File: config.mk
export PLATFORM = asap7
export DESIGN_NAME = pwm_multi_ch_flat
export DESIGN_NICKNAME = d
export VERILOG_FILES = /design/src/rtl/pwm_multi_ch_if.sv /design/src/rtl/pwm_multi_ch.sv /design/src/flat_wrapper.sv
export SDC_FILE = /design/constraint.sdc
export NUM_CORES = 1
export LEC_CHECK = 0
export BUFFER_PORTS_ARGS = -buffer_cell BUFx2_ASAP7_75t_R
export CORE_AREA = 1 1 12.4 23.8
export CORNER = TC
export DETAILED_ROUTE_END_ITERATION = 16
export DIE_AREA = 0 0 13.4 24.8
export GPL_TIMING_DRIVEN = 0
export PLACE_DENSITY = 0.62
export SYNTH_ARGS = -nofsm -noshare
export SYNTH_HDL_FRONTEND = slang
export SYNTH_SLANG_ARGS = --single-unit
File: constraint.sdc
# times in ps, capacitances in fF
create_clock -name clk_i -period 1220 [get_ports clk_i]
set_input_delay 122 -clock clk_i [delete_from_list [all_inputs] [get_ports clk_i]]
set_output_delay 122 -clock clk_i [all_outputs]
set_load 0.5 [all_outputs]
File: src/rtl/pwm_multi_ch_if.sv
// ---------------------------------------------------------------------------
// pwm_multi_ch_if
// Duty-write handshake bundle for pwm_multi_ch.
//   wr_valid_i : requester has a duty write pending
//   wr_ready_o : block can take a write this cycle
//   wr_ch_i    : target channel index (indices >= CH are accepted and dropped)
//   wr_duty_i  : duty value, CW bits
// master = register/control side, slave = PWM block.
// ---------------------------------------------------------------------------
`timescale 1ns/1ps
interface pwm_multi_ch_if #(
   parameter int CH = 3,
   parameter int CW = 8
);
   localparam int CHW = (CH > 1) ? $clog2(CH) : 1;

   logic           wr_valid_i;
   logic           wr_ready_o;
   logic [CHW-1:0] wr_ch_i;
   logic [CW-1:0]  wr_duty_i;

   modport master (output wr_valid_i, output wr_ch_i, output wr_duty_i, input  wr_ready_o);
   modport slave  (input  wr_valid_i, input  wr_ch_i, input  wr_duty_i, output wr_ready_o);
endinterface

File: src/rtl/pwm_multi_ch.sv
// ---------------------------------------------------------------------------
// pwm_multi_ch
// Multi-channel PWM generator. One shared prescaler and period counter feed
// CH per-channel comparator lanes. Duty writes land in a per-lane shadow
// register and are committed to the active register at the period boundary,
// so an output never shows a pulse of intermediate length.
// Modes: standard PWM (thr = duty) and servo mapping
// (thr = SERVO_MIN + duty*SERVO_SPAN/2^CW, saturated).
//
// Ports:
//   clk_i, rst_i    : clock, asynchronous active-high reset
//   en_i            : run enable; low holds counters at 0 and outputs low
//   mode_i          : 0 = standard, 1 = servo (taken at period boundary)
//   wr              : duty-write handshake (pwm_multi_ch_if.slave)
//   pwm_o           : registered PWM outputs, bit n = channel n
//   period_tick_o   : one-cycle pulse in the first cycle of each period
// ---------------------------------------------------------------------------
`timescale 1ns/1ps

// Per-channel lane: shadow/active duty, threshold mapping, output register.
//   i_commit : copy shadow to active if a write is pending
//   i_wr     : accept i_duty into the shadow register
//   i_servo  : registered mode, selects the servo threshold mapping
//   i_d      : shared period counter
//   o_pwm    : registered channel output
module pwm_multi_ch_lane #(
   parameter int CW         = 8,
   parameter int SERVO_MIN  = 13,
   parameter int SERVO_SPAN = 13
) (
   input  logic          i_clk,
   input  logic          i_rst,
   input  logic          i_en,
   input  logic          i_commit,
   input  logic          i_wr,
   input  logic [CW-1:0] i_duty,
   input  logic          i_servo,
   input  logic [CW-1:0] i_d,
   output logic          o_pwm
);
   // Wide enough for duty*SPAN plus the offset before saturation.
   localparam int TW = CW + $clog2(SERVO_SPAN + 1) + 1;

   logic [CW-1:0] r_pend;
   logic [CW-1:0] r_act;
   logic          r_dirty;

   logic [TW-1:0] w_prod;
   logic [TW-1:0] w_servo;
   logic [CW-1:0] w_thr;

   always_comb begin
      w_prod  = TW'(r_act) * TW'(SERVO_SPAN);
      w_servo = TW'(SERVO_MIN) + (w_prod >> CW);
      w_thr   = r_act;
      if (i_servo) begin
         if (|w_servo[TW-1:CW]) w_thr = '1;
         else                   w_thr = w_servo[CW-1:0];
      end
   end

   always_ff @(posedge i_clk or posedge i_rst) begin
      if (i_rst) begin
         r_pend  <= '0;
         r_act   <= '0;
         r_dirty <= 1'b0;
         o_pwm   <= 1'b0;
      end else begin
         if (i_commit && r_dirty) begin
            r_act   <= r_pend;
            r_dirty <= 1'b0;
         end
         // A write in the same cycle as a commit re-arms dirty for the next one.
         if (i_wr) begin
            r_pend  <= i_duty;
            r_dirty <= 1'b1;
         end
         o_pwm <= i_en && (i_d < w_thr);
      end
   end
endmodule

module pwm_multi_ch #(
   parameter int CH         = 3,
   parameter int CW         = 8,
   parameter int PW         = 32,
   parameter int DIV_STD    = 10416,
   parameter int DIV_SERVO  = 200000,
   parameter int SERVO_MIN  = 13,
   parameter int SERVO_SPAN = 13
) (
   input  logic          clk_i,
   input  logic          rst_i,
   input  logic          en_i,
   input  logic          mode_i,
   pwm_multi_ch_if.slave wr,
   output logic [CH-1:0] pwm_o,
   output logic          period_tick_o
);
   localparam int CHW = (CH > 1) ? $clog2(CH) : 1;
   localparam logic [PW-1:0] STD_M1   = PW'(DIV_STD - 1);
   localparam logic [PW-1:0] SERVO_M1 = PW'(DIV_SERVO - 1);

   logic [PW-1:0] r_q;
   logic [CW-1:0] r_d;
   logic          r_mode;
   logic          r_tick;

   logic [PW-1:0] w_div_m1;
   logic          w_tick;
   logic          w_boundary;
   logic          w_commit;
   logic          w_xfer;
   logic [CH-1:0] w_wr;

   assign w_div_m1   = r_mode ? SERVO_M1 : STD_M1;
   assign w_tick     = en_i && (r_q == w_div_m1);
   assign w_boundary = w_tick && (r_d == '1);
   // While disabled there is no period, so writes go straight through.
   assign w_commit   = w_boundary || !en_i;

   // Holding ready low in the boundary cycle keeps writes and commits apart.
   assign wr.wr_ready_o = !rst_i && !w_boundary;
   assign w_xfer        = wr.wr_valid_i && wr.wr_ready_o;
   assign period_tick_o = r_tick;

   // Channel decode; indices >= CH match no lane and are dropped.
   always_comb begin
      w_wr = '0;
      for (int n = 0; n < CH; n++)
         w_wr[n] = w_xfer && (wr.wr_ch_i == CHW'(n));
   end

   always_ff @(posedge clk_i or posedge rst_i) begin
      if (rst_i) begin
         r_q    <= '0;
         r_d    <= '0;
         r_mode <= 1'b0;
         r_tick <= 1'b0;
      end else begin
         if (!en_i) begin
            r_q <= '0;
            r_d <= '0;
         end else if (w_tick) begin
            r_q <= '0;
            r_d <= r_d + CW'(1);
         end else begin
            r_q <= r_q + PW'(1);
         end
         // Mode only moves between periods so the running one keeps its length.
         if (w_commit) r_mode <= mode_i;
         r_tick <= w_boundary;
      end
   end

   for (genvar n = 0; n < CH; n++) begin : g_lane
      pwm_multi_ch_lane #(
         .CW         (CW),
         .SERVO_MIN  (SERVO_MIN),
         .SERVO_SPAN (SERVO_SPAN)
      ) u_lane (
         .i_clk    (clk_i),
         .i_rst    (rst_i),
         .i_en     (en_i),
         .i_commit (w_commit),
         .i_wr     (w_wr[n]),
         .i_duty   (wr.wr_duty_i),
         .i_servo  (r_mode),
         .i_d      (r_d),
         .o_pwm    (pwm_o[n])
      );
   end
endmodule
File: src/flat_wrapper.sv
// flat-port wrapper written by rule: the top's interface ports become plain ports
module pwm_multi_ch_flat 
#(
   parameter int CH         = 3,
   parameter int CW         = 8,
   parameter int PW         = 32,
   parameter int DIV_STD    = 10416,
   parameter int DIV_SERVO  = 200000,
   parameter int SERVO_MIN  = 13,
   parameter int SERVO_SPAN = 13
)
  (clk_i, rst_i, en_i, mode_i, pwm_o, period_tick_o, wr_wr_valid_i, wr_wr_ch_i, wr_wr_duty_i, wr_wr_ready_o);
  pwm_multi_ch_if #(.CH(CH), .CW(CW)) wr_i ();
  input  logic clk_i;
  input  logic rst_i;
  input  logic en_i;
  input  logic mode_i;
  output logic [CH-1:0] pwm_o;
  output logic period_tick_o;
  input wire logic [$bits(wr_i.wr_valid_i)-1:0] wr_wr_valid_i;
  input wire logic [$bits(wr_i.wr_ch_i)-1:0] wr_wr_ch_i;
  input wire logic [$bits(wr_i.wr_duty_i)-1:0] wr_wr_duty_i;
  output wire logic [$bits(wr_i.wr_ready_o)-1:0] wr_wr_ready_o;
  assign wr_i.wr_valid_i = wr_wr_valid_i;
  assign wr_i.wr_ch_i = wr_wr_ch_i;
  assign wr_i.wr_duty_i = wr_wr_duty_i;
  assign wr_wr_ready_o = wr_i.wr_ready_o;
  pwm_multi_ch #(.CH(CH), .CW(CW), .PW(PW), .DIV_STD(DIV_STD), .DIV_SERVO(DIV_SERVO), .SERVO_MIN(SERVO_MIN), .SERVO_SPAN(SERVO_SPAN)) u_core (.clk_i(clk_i), .rst_i(rst_i), .en_i(en_i), .mode_i(mode_i), .wr(wr_i), .pwm_o(pwm_o), .period_tick_o(period_tick_o));
endmodule
File: asap7_excerpts/config.mk
# From asap7/config.mk (excerpt)
# The design's config.mk overrides what is set with ?=.
export DONT_USE_CELLS          = *x1p*_ASAP7* *xp*_ASAP7*
export DONT_USE_CELLS          += SDF* ICG*
export MIN_ROUTING_LAYER       ?= M2
export MIN_CLK_ROUTING_LAYER   ?= M4
export MAX_ROUTING_LAYER       ?= M7
File: asap7_excerpts/tech.lef
# From asap7/lef/asap7_tech_1x_201209.lef (excerpt)
LAYER M2
  TYPE ROUTING ;
  DIRECTION HORIZONTAL ;
  WIDTH 0.018 ;
  PITCH 0.045 0.036 ;
END M2
LAYER M3
  TYPE ROUTING ;
  DIRECTION VERTICAL ;
  PITCH 0.036 ;
  WIDTH 0.018 ;
END M3
LAYER M4
  TYPE ROUTING ;
  DIRECTION HORIZONTAL ;
  PITCH 0.048 ;
  WIDTH 0.024 ;
END M4
LAYER M5
  TYPE ROUTING ;
  DIRECTION VERTICAL ;
  PITCH 0.048 ;
  WIDTH 0.024 ;
END M5
LAYER M6
  TYPE ROUTING ;
  DIRECTION HORIZONTAL ;
  PITCH 0.064 ;
  WIDTH 0.032 ;
END M6
LAYER M7
  TYPE ROUTING ;
  DIRECTION VERTICAL ;
  PITCH 0.064 ;
  WIDTH 0.032 ;
  TYPE ROUTING ;
  DIRECTION VERTICAL ;
END M7
# From asap7/lef/asap7sc7p5t_28_R_1x_220121a.lef (excerpt)
SITE asap7sc7p5t
  CLASS CORE ;
  SIZE 0.054 BY 0.270 ;
END asap7sc7p5t
File: asap7_excerpts/setRC.tcl
# From asap7/setRC.tcl (excerpt)
# Resistance in kohm and capacitance in fF, per um of wire. Final timing uses extracted values instead.
set_layer_rc -layer M2 -resistance 4.62311E-02 -capacitance 1.84542E-01
set_layer_rc -layer M3 -resistance 3.63251E-02 -capacitance 1.53955E-01
set_layer_rc -layer M4 -resistance 2.03083E-02 -capacitance 1.89434E-01
set_layer_rc -layer M5 -resistance 1.93005E-02 -capacitance 1.71593E-01
set_layer_rc -layer M6 -resistance 1.18619E-02 -capacitance 1.76146E-01
set_layer_rc -layer M7 -resistance 1.25311E-02 -capacitance 1.47030E-01
set_wire_rc -signal -resistance 3.23151E-02 -capacitance 1.73323E-01
set_wire_rc -clock -resistance 5.13971E-02 -capacitance 1.44549E-01
File: asap7_excerpts/cells.lib
/* Excerpt of the cell library that the flow read, with its values unchanged. Cells: for some kinds
   of gate, the type with the most total area after synthesis (run 1). Some cells of the worst setup
   path after layout (run 1) are included. Delay tables are given for some arcs of that path. Where
   several tables fit an arc's edges, the slowest sets its delay; tables that set no delay on this
   path are left out. All files have the units and conditions of the first. Everything else is left
   out. */
/* asap7/lib/NLDM/asap7sc7p5t_AO_RVT_TT_nldm_211120.lib.gz */
library (asap7sc7p5t_AO_RVT_TT_nldm_211120) {
  delay_model : table_lookup;
  capacitive_load_unit (1,ff);
  leakage_power_unit : "1pW";
  time_unit : "1ps";
  voltage_unit : "1V";
  nom_temperature : 25;
  nom_voltage : 0.7;
  operating_conditions (PVT_0P7V_25C) {
    process : 1;
    temperature : 25;
    voltage : 0.7;
  }
  cell (AO21x1_ASAP7_75t_R) {
    area : 0.08748;
    leakage_power () {
      value : 121.333;
    }
    pin (Y) {
      direction : output;
      function : "(A1 * A2) + (B)";
    }
    pin (A1) {
      direction : input;
      capacitance : 0.556025;
    }
    pin (A2) {
      direction : input;
      capacitance : 0.57002;
    }
    pin (B) {
      direction : input;
      capacitance : 0.570737;
    }
  }
}
/* asap7/lib/NLDM/asap7sc7p5t_INVBUF_RVT_TT_nldm_220122.lib.gz */
library (asap7sc7p5t_INVBUF_RVT_TT_nldm_211120) {
  lu_table_template (delay_template_7x7_x1) {
    variable_1 : input_net_transition;
    variable_2 : total_output_net_capacitance;
  }
  cell (BUFx2_ASAP7_75t_R) {
    area : 0.0729;
    pin (Y) {
      direction : output;
      function : "A";
      timing () {
        related_pin : "A";
        timing_sense : positive_unate;
        timing_type : combinational;
        cell_fall (delay_template_7x7_x1) {
          index_1 ("5, 10, 20, 40, 80, 160, 320");
          index_2 ("1.44, 2.88, 5.76, 11.52, 23.04, 46.08, 92.16");
          values ( \
            "18.469, 21.5177, 26.7805, 36.4587, 55.2937, 92.8053, 167.651", \
            "20.1543, 23.2247, 28.4881, 38.1668, 57.0363, 94.5265, 169.396", \
            "23.8343, 26.8191, 32.0155, 41.7962, 60.6564, 98.2173, 173.081", \
            "30.2713, 33.4216, 38.7057, 48.4234, 67.1997, 104.667, 179.54", \
            "39.1506, 42.5447, 48.1008, 57.9234, 76.8625, 114.324, 189.127", \
            "51.4428, 55.2048, 61.1634, 71.2342, 90.1515, 127.804, 202.553", \
            "67.8243, 72.1925, 78.8022, 89.4095, 108.375, 145.638, 220.33" \
          );
        }
      }
    }
    pin (A) {
      direction : input;
      capacitance : 0.534279;
    }
  }
}
/* asap7/lib/NLDM/asap7sc7p5t_OA_RVT_TT_nldm_211120.lib.gz */
library (asap7sc7p5t_OA_RVT_TT_nldm_211120) {
  cell (OA21x2_ASAP7_75t_R) {
    area : 0.10206;
    leakage_power () {
      value : 177.822;
    }
    pin (Y) {
      direction : output;
      function : "(A1 * B) + (A2 * B)";
    }
    pin (A1) {
      direction : input;
      capacitance : 0.554684;
    }
    pin (A2) {
      direction : input;
      capacitance : 0.584891;
    }
    pin (B) {
      direction : input;
      capacitance : 0.572654;
    }
  }
}
/* asap7/lib/NLDM/asap7sc7p5t_SEQ_RVT_TT_nldm_220123.lib */
library (asap7sc7p5t_SEQ_RVT_TT_nldm_220123) {
  cell (DFFASRHQNx1_ASAP7_75t_R) {
    area : 0.37908;
    leakage_power () {
      value : 288.555;
    }
    pin (QN) {
      direction : output;
      function : "IQN";
    }
    pin (CLK) {
      direction : input;
      capacitance : 0.462899;
    }
    pin (D) {
      direction : input;
      capacitance : 0.561679;
    }
    pin (RESETN) {
      direction : input;
      capacitance : 0.73979;
    }
    pin (SETN) {
      direction : input;
      capacitance : 1.07945;
    }
    ff (IQN,IQNN) {
      clear : "!SETN";
      clocked_on : "CLK";
      next_state : "!D";
      preset : "!RESETN";
    }
  }
}
/* asap7/lib/NLDM/asap7sc7p5t_SIMPLE_RVT_TT_nldm_211120.lib.gz */
library (asap7sc7p5t_SIMPLE_RVT_TT_nldm_211120) {
  lu_table_template (delay_template_7x7_x1) {
    variable_1 : input_net_transition;
    variable_2 : total_output_net_capacitance;
  }
  cell (NAND2x1_ASAP7_75t_R) {
    area : 0.08748;
    leakage_power () {
      value : 91.2355;
    }
    pin (Y) {
      direction : output;
      function : "(!A) + (!B)";
    }
    pin (A) {
      direction : input;
      capacitance : 0.990183;
    }
    pin (B) {
      direction : input;
      capacitance : 0.990331;
    }
  }
  cell (OR5x1_ASAP7_75t_R) {
    area : 0.11664;
    pin (Y) {
      direction : output;
      function : "(A) + (B) + (C) + (D) + (E)";
      timing () {
        related_pin : "E";
        timing_sense : positive_unate;
        timing_type : combinational;
        cell_fall (delay_template_7x7_x1) {
          index_1 ("5, 10, 20, 40, 80, 160, 320");
          index_2 ("0.72, 1.44, 2.88, 5.76, 11.52, 23.04, 46.08");
          values ( \
            "45.4282, 49.9858, 57.2298, 69.0952, 89.6148, 127.793, 202.651", \
            "46.5301, 51.051, 58.3369, 70.1981, 90.7104, 128.885, 203.747", \
            "48.4148, 52.9409, 60.2208, 72.0801, 92.6114, 130.787, 205.631", \
            "51.6454, 56.1852, 63.4548, 75.3126, 95.836, 134.026, 208.878", \
            "56.4926, 61.1164, 68.4875, 80.4544, 101.062, 139.182, 214.048", \
            "62.7173, 67.5539, 75.1443, 87.3886, 108.389, 146.953, 221.826", \
            "71.0968, 76.2651, 84.3625, 97.1768, 118.579, 157.382, 232.573" \
          );
        }
      }
    }
    pin (A) {
      direction : input;
      capacitance : 0.516661;
    }
    pin (B) {
      direction : input;
      capacitance : 0.469667;
    }
    pin (C) {
      direction : input;
      capacitance : 0.468006;
    }
    pin (D) {
      direction : input;
      capacitance : 0.468636;
    }
    pin (E) {
      direction : input;
      capacitance : 0.505944;
    }
  }
  cell (XOR2x2_ASAP7_75t_R) {
    area : 0.16038;
    pin (Y) {
      direction : output;
      function : "(A * !B) + (!A * B)";
      timing () {
        related_pin : "B";
        timing_sense : negative_unate;
        timing_type : combinational;
        when : "A";
        cell_rise (delay_template_7x7_x1) {
          index_1 ("5, 10, 20, 40, 80, 160, 320");
          index_2 ("1.44, 2.88, 5.76, 11.52, 23.04, 46.08, 92.16");
          values ( \
            "32.5345, 36.3248, 42.84, 54.7157, 77.7193, 123.356, 214.509", \
            "34.2749, 38.0655, 44.5554, 56.4433, 79.4343, 125.095, 216.234", \
            "37.7394, 41.5295, 48.0387, 59.902, 82.9035, 128.555, 219.702", \
            "43.6157, 47.4716, 53.9766, 65.8144, 88.7999, 134.452, 225.6", \
            "52.0016, 55.7896, 62.2897, 74.1808, 97.1982, 142.854, 233.986", \
            "63.9462, 67.7605, 74.2719, 86.1931, 109.219, 154.952, 246.014", \
            "81.2097, 85.0174, 91.5746, 103.507, 126.559, 172.199, 263.328" \
          );
        }
      }
    }
    pin (A) {
      direction : input;
      capacitance : 0.920837;
    }
    pin (B) {
      direction : input;
      capacitance : 0.972031;
    }
  }
}
* Yosys cells after proc, flatten, opt, wreduce, memory -nomap -nowiden
Index checks and enable logic that the tools add are counted.
** Word-level totals
- Register bits after elaboration :: 96
- Input bits :: 15
- Word-level logic and storage cells :: 73
- Output and inout bits :: 5
** Cells by class
- Add/sub/neg operators :: 5
- Equality and inequality tests :: 5
- Reduce and logical (&&, ||, !) cells :: 24
- Multipliers :: 3
- Mux-type cells :: 17
- Magnitude comparators :: 3
** Operator list (number)
- $mux 32 :: 2
- $mux 8 :: 8
- $mul 8x4->12 const B :: 3
- $add 32x1->32 const B :: 1
- $eq 32x32->1 :: 1
- $lt 8x8->1 :: 3
- $mux 18 :: 1
- $add 4x4->5 const A :: 3
- $reduce_or 5->1 const A :: 3
- $logic_and 1x1->1 :: 13
- $add 8x1->8 const B :: 1
- $eq 8x8->1 const B :: 1
- $mux 1 :: 6
- $reduce_bool 2->1 :: 3
- $logic_not 1->1 :: 3
- $eq 2x1->1 const B :: 1
- $eq 2x2->1 const B :: 1
- $logic_not 2->1 :: 1
- $ne 2x1->1 const B :: 1
- $logic_or 1x1->1 :: 1

* Depth between registers and ports, before layout
Gate-level depths: netlist (run 1).
- Word-level depth :: 9
- Depth in mapped cells :: 16
- Gate-level depth less buffers :: 12

* Hierarchy
Synthesis (run 1) repeated with hierarchy kept, for this count alone.
** Second synthesis, totals
- Cells, all modules :: 782
- Area total of the unflattened synthesis :: 106.011 um^2
** By module, submodules not included
- pwm_multi_ch_lane :: instances 3, cells an instance 188, area each 24.684 um^2, seq. area each 6.823 um^2
- pwm_multi_ch :: instances 1, cells an instance 218, area each 31.959 um^2, seq. area each 15.921 um^2

* Worst setup path before layout (run 1)
No wires, ideal clock.
- Path kind :: input to register
- From :: input rst_i
- To :: register u_core.g_lane[0].u_lane.r_pend[5]
- Stages :: 8
- Arrival time :: 633.4 ps
- Data required time :: 1201.1 ps
- Path buffers :: 2
- Library setup time :: 18.9 ps
- Slack :: 567.8 ps
- Path through :: INVx1 > OA21x2 > NAND2x1 > OR3x1 > BUFx2 > BUFx2 > NAND2x1 > OA21x2
** Between the ends
- Word-level cells in the longest chain between the ends :: 4
** RTL lines
- start, declared :: line flat_wrapper.sv:15 : input logic rst_i;
- $logic_not 1->1 :: line pwm_multi_ch.sv:123 : assign wr.wr_ready_o = !rst_i && !w_boundary;
- $logic_and 1x1->1 :: line pwm_multi_ch.sv:123
- via wr_wr_ready_o :: line flat_wrapper.sv:23 : output wire logic [$bits(wr_i.wr_ready_o)-1:0] wr_wr_ready_o;
- $logic_and 1x1->1 :: line pwm_multi_ch.sv:124 : assign w_xfer = wr.wr_valid_i && wr.wr_ready_o;
- $logic_and 1x1->1 :: line pwm_multi_ch.sv:131 : w_wr[n] = w_xfer && (wr.wr_ch_i == CHW'(n));
- end signal, assigned :: line pwm_multi_ch.sv:75 : r_pend <= i_duty;
- end, declared :: line pwm_multi_ch.sv:44 : logic [CW-1:0] r_pend;
The timed path passes the listed nets, and every way through them passes these cells.
A chain may end at the register's enable or synchronous reset.

* Worst setup path after layout (run 1)
- From :: register u_core.r_q[4]
- To :: register u_core.r_q[31]
** Between the ends
- Word-level cells in the longest chain between the ends :: 4
- Elaborated cells on any way between the ends :: 5
- Those cells by class :: add/sub: 1; eq/ne: 1; mux: 2; reduce/logical: 1
** RTL lines
- start, declared :: line pwm_multi_ch.sv:104 : logic [PW-1:0] r_q;
- start signal, assigned :: line pwm_multi_ch.sv:148 : r_q <= r_q + PW'(1);
- parallel branches: the longest is 2 deep, another holds $add 32x1->32
- $mux 32 * :: line pwm_multi_ch.sv:144 : end else if (w_tick) begin
- $mux 32 * :: line pwm_multi_ch.sv:141 : if (!en_i) begin
Mark *: on every way between the ends.

* Cells and area after synthesis (run 1), for the excerpt's cell types
** Cells by type
- DFFASRHQNx1 :: number 96, area 36.392 um^2
- NAND2x1 :: number 90, area 7.873 um^2
- OA21x2 :: number 70, area 7.144 um^2
- AO21x1 :: number 46, area 4.024 um^2
- BUFx2 :: number 52, area 3.791 um^2
- XOR2x2 :: number 15, area 2.406 um^2
- OR5x1 :: number 4, area 0.467 um^2
- other types (29) :: number 383, area 38.797 um^2
- total :: number 756, area 100.894 um^2

* Worst setup path after layout (run 1), arc by arc
With extracted wires. A load is pins plus wire; the timer also models wire resistance, so a delay can differ from the table's value at that load.
** Launch
- Path kind :: register to register
- Launch clock arrival :: 56.3 ps
** Arcs
- DFFASRHQNx1 :: timing arc CLK to QN, edges rise to fall, wire delay to the input 0.0 ps, input transition 18.5 ps, fanout 5, output load 3.94 fF, arc delay 76.4 ps, arrival at the output 132.6 ps
- OR5x1 :: timing arc E to Y, edges fall to fall, wire delay to the input 0.4 ps, input transition 46.9 ps, fanout 5, output load 3.53 fF, arc delay 66.8 ps, arrival at the output 199.8 ps
- OR5x1 :: timing arc D to Y, edges fall to fall, wire delay to the input 0.5 ps, input transition 37.6 ps, fanout 1, output load 0.57 fF, arc delay 50.0 ps, arrival at the output 250.3 ps
- BUFx2 :: timing arc A to Y, edges fall to fall, wire delay to the input 0.0 ps, input transition 15.0 ps, fanout 7, output load 5.62 fF, arc delay 29.5 ps, arrival at the output 279.8 ps
- OR3x1 :: timing arc A to Y, edges fall to fall, wire delay to the input 1.1 ps, input transition 24.9 ps, fanout 5, output load 3.75 fF, arc delay 43.4 ps, arrival at the output 324.3 ps
- OR4x1 :: timing arc D to Y, edges fall to fall, wire delay to the input 0.4 ps, input transition 33.2 ps, fanout 4, output load 3.06 fF, arc delay 53.0 ps, arrival at the output 377.8 ps
- OR3x1 :: timing arc C to Y, edges fall to fall, wire delay to the input 0.2 ps, input transition 31.1 ps, fanout 3, output load 2.31 fF, arc delay 40.3 ps, arrival at the output 418.2 ps
- OR2x2 :: timing arc B to Y, edges fall to fall, wire delay to the input 0.2 ps, input transition 23.8 ps, fanout 5, output load 4.07 fF, arc delay 34.1 ps, arrival at the output 452.5 ps
- OR4x1 :: timing arc D to Y, edges fall to fall, wire delay to the input 0.3 ps, input transition 21.2 ps, fanout 3, output load 2.30 fF, arc delay 47.7 ps, arrival at the output 500.6 ps
- OR2x2 :: timing arc B to Y, edges fall to fall, wire delay to the input 0.2 ps, input transition 26.3 ps, fanout 4, output load 3.36 fF, arc delay 33.5 ps, arrival at the output 534.2 ps
- OR3x1 :: timing arc C to Y, edges fall to fall, wire delay to the input 0.2 ps, input transition 18.5 ps, fanout 4, output load 3.94 fF, arc delay 43.9 ps, arrival at the output 578.3 ps
- OR4x1 :: timing arc D to Y, edges fall to fall, wire delay to the input 0.6 ps, input transition 35.4 ps, fanout 2, output load 1.98 fF, arc delay 48.7 ps, arrival at the output 627.6 ps
- XOR2x2 :: timing arc B to Y, edges fall to rise, wire delay to the input 0.2 ps, input transition 24.0 ps, fanout 1, output load 0.78 fF, arc delay 37.2 ps, arrival at the output 664.9 ps
- AND2x2 :: timing arc B to Y, edges rise to rise, wire delay to the input 0.1 ps, input transition 10.0 ps, fanout 1, output load 0.70 fF, arc delay 19.2 ps, arrival at the output 684.1 ps
** At the end point
- Arrival time :: 684.1 ps
- Data required time :: 1258.8 ps
- Slack :: 574.7 ps

==> flow_summary.toml, run 1 <==
[outcome]
status = "finished, final reports clean"

[floorplanning]
io_pins = 20
start_util = 0.392
die_w_um = 13.4
die_area_um2 = 332
design.core.area_um2 = 257
rows = 84
fp.dieH_um = 24.8

[pwr]
peakVddDrop_v = 0.00114
comb_power_share = 0.622
switching_share = 0.409
leakage_uw = 0.0836
p_int_uw = 262
p_per_area_nw_per_um2 = 3870
power.share.sequential = 0.219
switchingPower_uw = 182
pwr-share-clk = 0.159

[yosys]
syn_inst = 756
synth_cell_types = 36
ys_warn_count = 1
synth_seq_area_share = 0.361
yosys_register_bits = 96
syn_avg_cell_area_um2 = 0.133
synthesis.area_um2 = 101

[placement]
port_buffers = 18
dpl.hpwl_um = 1470
pre_cts_slack_ps = 584
dp.cells = 1039
gp_congestion = 0.546

[critical_path]
endpoint_kind = "register"
worstPathRequired_ps = 1259
critical_path_class = "reg -> reg"
start_kind = "register"
crit_fanout = 7
worstPathArrival_ps = 684

[routing]
drt_iter0_drc = 98
ant_nets = 0
vias = 6985
vias_per_cell = 6.62
finalWirelength_um = 1930
first_pass_iters = 4
wire_per_inst_um = 1.83
drc = 0

[cells_and_area]
drive_gt1_frac = 0.343
synthToLayoutAreaGrowth_pct = 13.7
instances_no_fill = 1055
mostFrequentLayoutCells = "DFFASRHQNx1 (96), TIEHIx1 (96), NAND2x1 (90), BUFx2 (70), OA21x2 (70)"
fin_util = 0.446
nNetsFinal = 897
antenna_cells = 0

[timing]
setup_viol = 0
max_freq_mhz = 1550
rsz0062_at_grt = "false"
fin_skew_ps = 3.88
finalMaxSlewViolations = 0
fin_ws_ps = 575
hold_ws_ps = 62.2
tns_ps = 0
fin_crit_sh = 0.529
min_period_ps = 645
finalHoldViolCount = 0
relSlewSlack = 0.747
tightest_slew_ps = 80.8

[flow_run]
max_cap_viol_count = 0

[clock_network]
cts_made_buffers = 9
cts_sinks = 96
cts_max_level = 3
cts_tree = "done"
ctsResizeCount = 0
worstSkewPairLatency_ps = 57
cts_setup_buffers = 0
cts_root_buf = "BUFx8"
ctsHoldBuffers = 0
cts_max_path_buffers = 2
clkTransAtPathRegs_ps = 19

[grt]
grt_overflow_total = 0
grt_pass1_vias = 6398
gr-usage-all-layers = 0.0736
grt_max_degree = 47
grt_first_pass_wirelength_um = 3180

[hold_path]
hold_path_class = "reg -> reg"
power groups by stage:
| stage | clock network [uW] | logic (uW) | registers [uW] |
|---|---|---|---|
| after detailed placement | 0 | 276 | 99.5 |
| after global placement | 0 | 272 | 99.8 |
| after CTS | 72.2 | 276 | 97.5 |
| after floorplan | 0 | 252 | 98.2 |
| final | 70.6 | 276 | 97.4 |
| after global routing | 75.0 | 290 | 98.4 |
cells in the mapped netlist:
cell type | instances | area [um^2]
AOI21x1 | 15 | 1.75
AO31x2 | 2 | 0.467
OAI22x1 | 3 | 0.437
OAI21x1 | 19 | 2.22
NAND2x1 | 90 | 7.87
XOR2x2 | 15 | 2.41
OR2x2 | 32 | 2.80
NOR2x1 | 25 | 2.19
AOI211x1 | 4 | 0.700
OA31x2 | 1 | 0.219
NAND3x1 | 3 | 0.481
OA211x2 | 17 | 1.98
OA22x2 | 3 | 0.437
AO21x1 | 46 | 4.02
OR4x1 | 17 | 1.74
AO221x1 | 9 | 1.31
OR3x1 | 36 | 3.15
INVx1 | 48 | 2.10
AO32x1 | 1 | 0.117
TIEHIx1 | 1 | 0.0437
AO211x2 | 3 | 0.700
AND2x2 | 37 | 3.24
DFFASRHQNx1 | 96 | 36.4
AO22x1 | 4 | 0.525
BUFx2 | 52 | 3.79
OR5x1 | 4 | 0.467
OA222x2 | 1 | 0.175
AND5x1 | 4 | 0.467
AND4x1 | 20 | 2.04
NOR3x1 | 4 | 0.642
XNOR2x2 | 19 | 3.05
OA33x2 | 1 | 0.146
AOI221x1 | 3 | 0.612
MAJx2 | 14 | 1.84
AND3x1 | 37 | 3.24
OA21x2 | 70 | 7.14
cells by family after synthesis:
logic type,Yosys count,share of synthesized area
buffers and inverters,100,0.0584
AO/OA/AOI/OAI,202,0.228
adder cells (fa/ha/maj),14,0.0182
XOR/XNOR,34,0.0540
other,1,0.000434
flip-flops,96,0.361
AND/OR/NAND/NOR,309,0.281
metal layers:
| layer | wire length, um | global-route usage |
|---|---|---|
| M7 | 0 | 0 |
| M2 | 784 | 0.170 |
| M3 | 1010 | 0.152 |
| M5 | 34 | 0.0178 |
| M4 | 99 | 0.0183 |
| M6 | 0 | 0 |
cell type report:
class | instances | area [um^2]
Tie cell | 96 | 4.20
Multi-Input combinational cell | 559 | 58.6
Tap cell | 168 | 4.90
Inverter | 48 | 2.13
Timing Repair Buffer | 20 | 2.19
Buffer | 52 | 3.79
Clock buffer | 12 | 2.13
Clock inverter | 4 | 0.423
Fill cell | 1347 | 142
Sequential cell | 96 | 36.4
final timing paths:
| kind | slack, ps | cells after the start | endpoint | from |
|---|---|---|---|---|
| max in group asynchronous | 1021 | 4 | u_core.g_lane[1].u_lane.r_act[3] | rst_i |
| min | 62 | 1 | u_core.g_lane[0].u_lane.r_dirty | u_core.g_lane[0].u_lane.r_dirty |
| max | 575 | 13 | u_core.r_q[31] | u_core.r_q[4] |
| min in group asynchronous | 72 | 2 | u_core.r_q[14] | rst_i |
| max reg2reg | 575 | 13 | u_core.r_q[31] | u_core.r_q[4] |
| min reg2reg | 62 | 1 | u_core.g_lane[0].u_lane.r_dirty | u_core.g_lane[0].u_lane.r_dirty |
worst max-delay path, stage by stage, from the launching register on:
cell,delay [ps]
DFFASRHQNx1,76
OR5x1,67
OR5x1,50
BUFx2,29
OR3x1,43
OR4x1,53
OR3x1,40
OR2x2,34
OR4x1,48
OR2x2,33
OR3x1,44
OR4x1,49
XOR2x2,37
AND2x2,19
through the flow:
step           area (um^2)  power (uW)
6_report               115         444
5_1_grt                115         463
4_1_cts                115         446
3_5_place_dp           112         375
3_3_place_gp           111         372
2_1_floorplan          105         350
flip-flops by register name, indices dropped and copies added, names as in the netlist:
signal	count
u_core.r_d	8
u_core.r_mode	1
u_core.g_lane.u_lane.r_pend	24
u_core.period_tick_o	1
u_core.g_lane.u_lane.r_act	24
u_core.g_lane.u_lane.r_dirty	3
u_core.g_lane.u_lane.o_pwm	3
u_core.r_q	32
No activity file was read; power rests on OpenSTA's default activity.
==> run 2, diff against run 1 <==
--- a/config.mk
+++ b/config.mk
@@ -5,13 +5,14 @@
 export SDC_FILE = /design/constraint.sdc
 export NUM_CORES = 1
 export LEC_CHECK = 0
+export ABC_AREA = 1
 export BUFFER_PORTS_ARGS = -buffer_cell BUFx2_ASAP7_75t_R
-export CORE_AREA = 1 1 12.4 23.8
+export CORE_AREA = 1 1 13.4 25.8
 export CORNER = TC
 export DETAILED_ROUTE_END_ITERATION = 16
-export DIE_AREA = 0 0 13.4 24.8
+export DIE_AREA = 0 0 14.4 26.8
 export GPL_TIMING_DRIVEN = 0
-export PLACE_DENSITY = 0.62
+export PLACE_DENSITY = 0.64
 export SYNTH_ARGS = -nofsm -noshare
 export SYNTH_HDL_FRONTEND = slang
 export SYNTH_SLANG_ARGS = --single-unit
==> constraint.sdc (replaced) <==
# times in ps, capacitances in fF
create_clock -name clk_i -period 559 [get_ports clk_i]
set_input_delay 55.9 -clock clk_i [delete_from_list [all_inputs] [get_ports clk_i]]
set_output_delay 55.9 -clock clk_i [all_outputs]
set_load 0.5 [all_outputs]
==> run 2 against run 1 <==
  * Synthesized area up 19%
  * Die area rose by 16%
  * Combinational power increased to 4.4 times the previous value
  * First-iteration DRC count fell by 51%
  * Final area grew 17%
  * Largest cell class unchanged
==> flow_summary.toml, run 2 <==
[outcome]
status = "finished, final reports clean"

[clock_network]
cts_max_path_buffers = 2
cts_tree = "done"
cts_root_buf = "BUFx8"
worstSkewPairLatency_ps = 58
ctsResizeCount = 0
ctsHoldBuffers = 0
cts_made_buffers = 9
clkTransAtPathRegs_ps = 20
cts_max_level = 3
cts_setup_buffers = 0
cts_sinks = 96

[cells_and_area]
final_common_cell = "INVx1"
largest_reg_flops = 32
seq_area_um2 = 36.4
mostFrequentLayoutCells = "INVx1 (133), NAND2x1 (121), NOR2x1 (117), DFFASRHQNx1 (96), TIEHIx1 (96)"
synthToLayoutAreaGrowth_pct = 12.1
nNetsFinal = 1117
fill_cells = 1618
reg_top3 = "u_core.r_q (32), u_core.g_lane.u_lane.r_act (24), u_core.g_lane.u_lane.r_pend (24)"
regMostFlops = "u_core.r_q"
drive_gt1_frac = 0.185
multiInputGateArea_um2 = 72.1
antenna_cells = 0
fin_util = 0.442

[routing]
first_pass_iters = 4
ant_nets = 0
finalWirelength_um = 2310
drt_iter0_drc = 48
wl_m3_um = 1450
wl_m4_um = 75
wl_m2_um = 746
wire_per_inst_um = 1.79
drc = 0
top_layer_used = "M5"
vias = 8019
vias_per_cell = 6.22

[yosys]
ys_warn_count = 1
synth.area.top_cells = "DFFASRHQNx1 (30%), OAI21x1 (9.1%), NAND2x1 (8.8%)"
yosys.area.top_type = "DFFASRHQNx1"
async_flop_share = 1.00
syn_inst = 975
yosysMostFrequentCell = "INVx1"
yosysTopAreaCellShare = 0.304
synth_seq_area_share = 0.304
synthesis.area_um2 = 120
yosys_register_bits = 96
synth_cell_types = 43
syn_avg_cell_area_um2 = 0.123
synthTopCellsByCount = "INVx1 (134), NAND2x1 (121), NOR2x1 (117), DFFASRHQNx1 (96), OAI21x1 (93)"
ys.flop_type = "DFFASRHQNx1"

[grt]
grt_first_pass_wirelength_um = 3750
grt_pass1_vias = 7764
gr-usage-all-layers = 0.0751
grt_overflow_total = 0
grt_max_degree = 43

[floorplanning]
start_util = 0.394
die_w_um = 14.4
io_pins = 20
fp.dieH_um = 26.8
die_area_um2 = 386
design.core.area_um2 = 304
rows = 91

[critical_path]
critical_path_class = "reg -> reg"
crit_fanout = 10
start_kind = "register"
worstPathArrival_ps = 497
worstPathRequired_ps = 597
endpoint_kind = "register"

[timing]
fin_ws_ps = 101
finalHoldViolCount = 0
fin_crit_sh = 0.820
min_period_ps = 458
relSlewSlack = 0.702
hold_ws_ps = 3.51
finalMaxSlewViolations = 0
tightest_slew_ps = 95.5
rsz0062_at_grt = "false"
tns_ps = 0
setup_viol = 0
max_freq_mhz = 2180
fin_skew_ps = 4.43

[hold_path]
hold_path_class = "in -> async"

[placement]
dpl.hpwl_um = 1890
gp_congestion = 0.551
pre_cts_slack_ps = 97.9
port_buffers = 19

[pwr]
pwr-share-clk = 0.092
p_per_area_nw_per_um2 = 11900
switchingPower_uw = 856
p_int_uw = 741
peakVddDrop_v = 0.00338
power.share.sequential = 0.144
switching_share = 0.536
comb_power_share = 0.765
leakage_uw = 0.0933

[flow_run]
max_cap_viol_count = 0
run 2: changes by cell type after synthesis, moves of 28 or more:
| cell | previous run | this run |
|---|---|---|
| AOI21x1 | 15 | 66 |
| NAND2x1 | 90 | 121 |
| BUFx2 | 52 | 24 |
| OR2x2 | 32 | 4 |
| NOR2x1 | 25 | 117 |
| OA21x2 | 70 | 9 |
| INVx1 | 48 | 134 |
| OAI21x1 | 19 | 93 |
run 2: worst max-delay path, stage by stage (launching register included):
cell and delay [ps]:
DFFASRHQNx1 84, INVx1 50, AND3x1 35, AND4x1 34, AND2x2 24, NAND2x1 10, OA21x2 28, NAND2x1 17
NOR2x1 18, NAND2x1 47, BUFx2 57, NAND2x1 19, OAI21x1 10
run 2: per-layer routing:
metal  vias to the layer above  global-route usage
M7                           -                   0
M6                           0                   0
M5                           0              0.0173
M4                          21             0.00815
M3                         220               0.194
M2                        4491               0.135
M1                        3287                   -
run 2: cell type report:
cell class	instances	area share
tap	182	0.0395
tie	96	0.0313
timing repair buffer	21	0.0168
clock buffer	9	0.0117
multi-input combinational	682	0.537
clock inverter	7	0.00890
buffer	41	0.0293
sequential	96	0.271
inverter	155	0.0548
run 2: logic make-up (layout without fill, tap and decap cells):
logic type / after synthesis / after routing / share of synthesized area
AO/OA/AOI/OAI: 241 / 241 / 0.220
buffers and inverters: 196 / 233 / 0.0941
AND/OR/NAND/NOR: 400 / 400 / 0.327
other: 1 / 96 / 0.000365
adder cells (fa/ha/maj): 1 / 1 / 0.00110
XOR/XNOR: 40 / 40 / 0.0538
flip-flops: 96 / 96 / 0.304
run 2: power groups by stage:
| stage | Combinational (uW) | Sequential (uW) | Clock, uW |
|---|---|---|---|
| 3_5_place_dp | 1230 | 235 | 0 |
| 3_3_place_gp | 1220 | 235 | 0 |
| 5_1_grt | 1280 | 232 | 153 |
| 6_report | 1220 | 230 | 146 |
| 2_1_floorplan | 1120 | 230 | 0 |
| 4_1_cts | 1230 | 230 | 148 |
run 2: final timing paths:
| kind | startpoint | to | slack (ps) | cells past startpoint |
|---|---|---|---|---|
| setup / recovery | u_core.r_d[1] | u_core.g_lane[1].u_lane.r_pend[7] | 101 | 12 |
| hold / removal | rst_i | u_core.r_q[5] | 4 | 2 |
| setup reg to reg | u_core.r_d[1] | u_core.g_lane[1].u_lane.r_pend[7] | 101 | 12 |
| hold reg to reg | u_core.g_lane[0].u_lane.r_dirty | u_core.g_lane[0].u_lane.r_dirty | 58 | 1 |
| max in group asynchronous | rst_i | u_core.g_lane[0].u_lane.r_pend[5] | 424 | 4 |
| min in group clk_i | mode_i | u_core.r_mode | 17 | 2 |
run 2: per-stage QoR:
| step | cells | power, uW | instance area (um^2) |
|---|---|---|---|
| after floorplan | 1070 | 1350 | 124 |
| after CTS | 1289 | 1610 | 134 |
| final | 1289 | 1600 | 134 |
| after global routing | 1289 | 1670 | 134 |
| after global placement | 1271 | 1450 | 131 |
| after detailed placement | 1273 | 1460 | 132 |
==> run 3, diff against run 2 <==
==> constraint.sdc (replaced) <==
# times in ps, capacitances in fF
create_clock -name clk_i -period 379 [get_ports clk_i]
set_input_delay 37.9 -clock clk_i [delete_from_list [all_inputs] [get_ports clk_i]]
set_output_delay 37.9 -clock clk_i [all_outputs]
set_load 0.5 [all_outputs]
==> run 3 against run 2 <==
  * The run now ends with negative setup slack unresolved
  * Global-route usage is 0.70 points higher
  * Die area stayed put
  * Via count is 5.8% higher
  * Setup slack worse by 160 ps
==> flow_summary.toml, run 3 (synthesis gave the netlist of run 2 again) <==
[grt]
grt_first_pass_wirelength_um = 4050
top_usage_layer = "M3"
grt_overflow_total = 0
grt_util_m2 = 0.140
gr-usage-all-layers = 0.0821
grt_pass1_vias = 8158
grt_use_m3 = 0.215
grt_use_m4 = 0.0110
grt_max_degree = 98

[timing]
finalMaxSlewViolations = 0
fin_skew_ps = 4.21
finalHoldViolCount = 0
min_period_ps = 438
max_freq_mhz = 2280
setup_viol = 18
relSlewSlack = 0.752
fin_ws_ps = -59.4
fin_crit_sh = 1.16
rsz0062_at_grt = "true"
tightest_slew_ps = 79.3

[pwr]
p_per_area_nw_per_um2 = 18000
leakage_uw = 0.114
peakVddDrop_v = 0.00531

[cells_and_area]
final_common_cell = "INVx1"
regMostFlops = "u_core.r_q"
antenna_cells = 0
drive_gt1_frac = 0.278
instances_no_fill = 1371
synthToLayoutAreaGrowth_pct = 21.6
reg_top3 = "u_core.r_q (32), u_core.g_lane.u_lane.r_act (24), u_core.g_lane.u_lane.r_pend (24)"
nNetsFinal = 1199
fill_cells = 1625
fin_util = 0.479
mostFrequentLayoutCells = "INVx1 (117), NAND2x1 (111), NOR2x1 (106), DFFASRHQNx1 (96), TIEHIx1 (96)"
largest_reg_flops = 32

[hold_path]
hold_path_class = "in -> async"

[critical_path]
start_kind = "register"
worstPathRequired_ps = 418
endpoint_kind = "register"
critical_path_class = "reg -> reg"
worstPathArrival_ps = 478
crit_fanout = 6

[clock_network]
clkTransAtPathRegs_ps = 21
cts_sinks = 96
worstSkewPairLatency_ps = 59
cts_max_level = 3
cts_tree = "done"
cts_root_buf = "BUFx8"
cts_made_buffers = 9
cts_max_path_buffers = 2

[floorplanning]
io_pins = 20
die_area_um2 = 386
design.core.area_um2 = 304
start_util = 0.394
fp.dieH_um = 26.8
rows = 91
die_w_um = 14.4

[routing]
drt_iter0_drc = 107
first_pass_iters = 4
wire_per_inst_um = 1.86
finalWirelength_um = 2550
vias_per_cell = 6.19
vias = 8488
ant_nets = 0
drc = 0

[placement]
gp_congestion = 0.551
dp.cells = 1271
port_buffers = 19
dpl.hpwl_um = 1960

[outcome]
status = "complete, but fails checks"
violations = "negative setup slack"

[flow_run]
max_cap_viol_count = 0
run 3: path summary, 6_finish.rpt:
kind / from / endpoint / slack (ps) / cells after the start
worst max-delay path: u_core.g_lane[2].u_lane.r_act[3] / u_core.g_lane[2].u_lane.o_pwm / -59 / 16
worst min-delay path: rst_i / u_core.r_q[4] / 4 / 3
worst max register to register: u_core.g_lane[2].u_lane.r_act[3] / u_core.g_lane[2].u_lane.o_pwm / -59 / 16
worst min register to register: u_core.g_lane[2].u_lane.r_dirty / u_core.g_lane[2].u_lane.r_dirty / 62 / 1
max in group asynchronous: rst_i / u_core.g_lane[0].u_lane.r_pend[1] / 244 / 5
min in group clk_i: wr_wr_duty_i[2] / u_core.g_lane[1].u_lane.r_pend[2] / 8 / 3
run 3: area by class of cell:
cell class                 instances  area (um^2)  area share
multi-input combinational        682         74.2       0.509
sequential                        96         36.4       0.250
timing repair buffer             108         10.7      0.0738
inverter                         155         7.73      0.0531
tap                              182         5.31      0.0364
tie                               96         4.20      0.0288
buffer                            36         3.89      0.0267
clock inverter                     7         1.62      0.0111
clock buffer                       9         1.57      0.0108
run 3: where the power goes:
group          leakage (uW)  internal, uW  total [uW]  switching, uW
Clock               0.00322          95.0         221            126
Combinational        0.0955           875        2060           1190
Sequential           0.0149           296         337           40.4
run 3: what timing repair did:
item                                   in CTS  in global routing
gates resized for setup                    47                 14
cloned                                      1                  0
hold buffers                                1                  1
endpoints found under the hold margin       1                 19
setup endpoints to repair                  76                 43
setup buffers                              72                 14
pin swaps                                  65                 26
run 3: worst max-delay path: stages (launching register included):
cell	delay (ps)
DFFASRHQNx1	62
BUFx12	34
AND2x4	23
OAI21x1	21
BUFx3	26
NAND2x1	10
NAND2x1	23
NOR2x1	23
NAND3x1	24
OAI21x1	20
XOR2x2	53
AOI21x1	18
AOI21x1	20
NOR2x1	15
AOI21x1	15
NAND2x1	14
AOI21x1	14
run 3: layer usage:
layer	wire length [um]	vias up
M6	0	0
M7	0	-
M1	-	3449
M3	1640	250
M4	91	46
M2	756	4741
M5	61	2
run 3: per-stage QoR:
step           power (uW)  setup TNS, ps  setup slack [ps]  instance area [um^2]  hold WS [ps]
6_report             2620           -415             -59.4                   146          3.66
4_1_cts              2600           -430             -58.5                   143          6.49
3_3_place_gp         2150          -1912             -72.0                   131          61.2
3_5_place_dp         2170          -2279             -75.9                   131          62.7
2_1_floorplan        2000           -297             -36.9                   125          45.8
5_1_grt              2720           -614             -72.9                   146          3.22
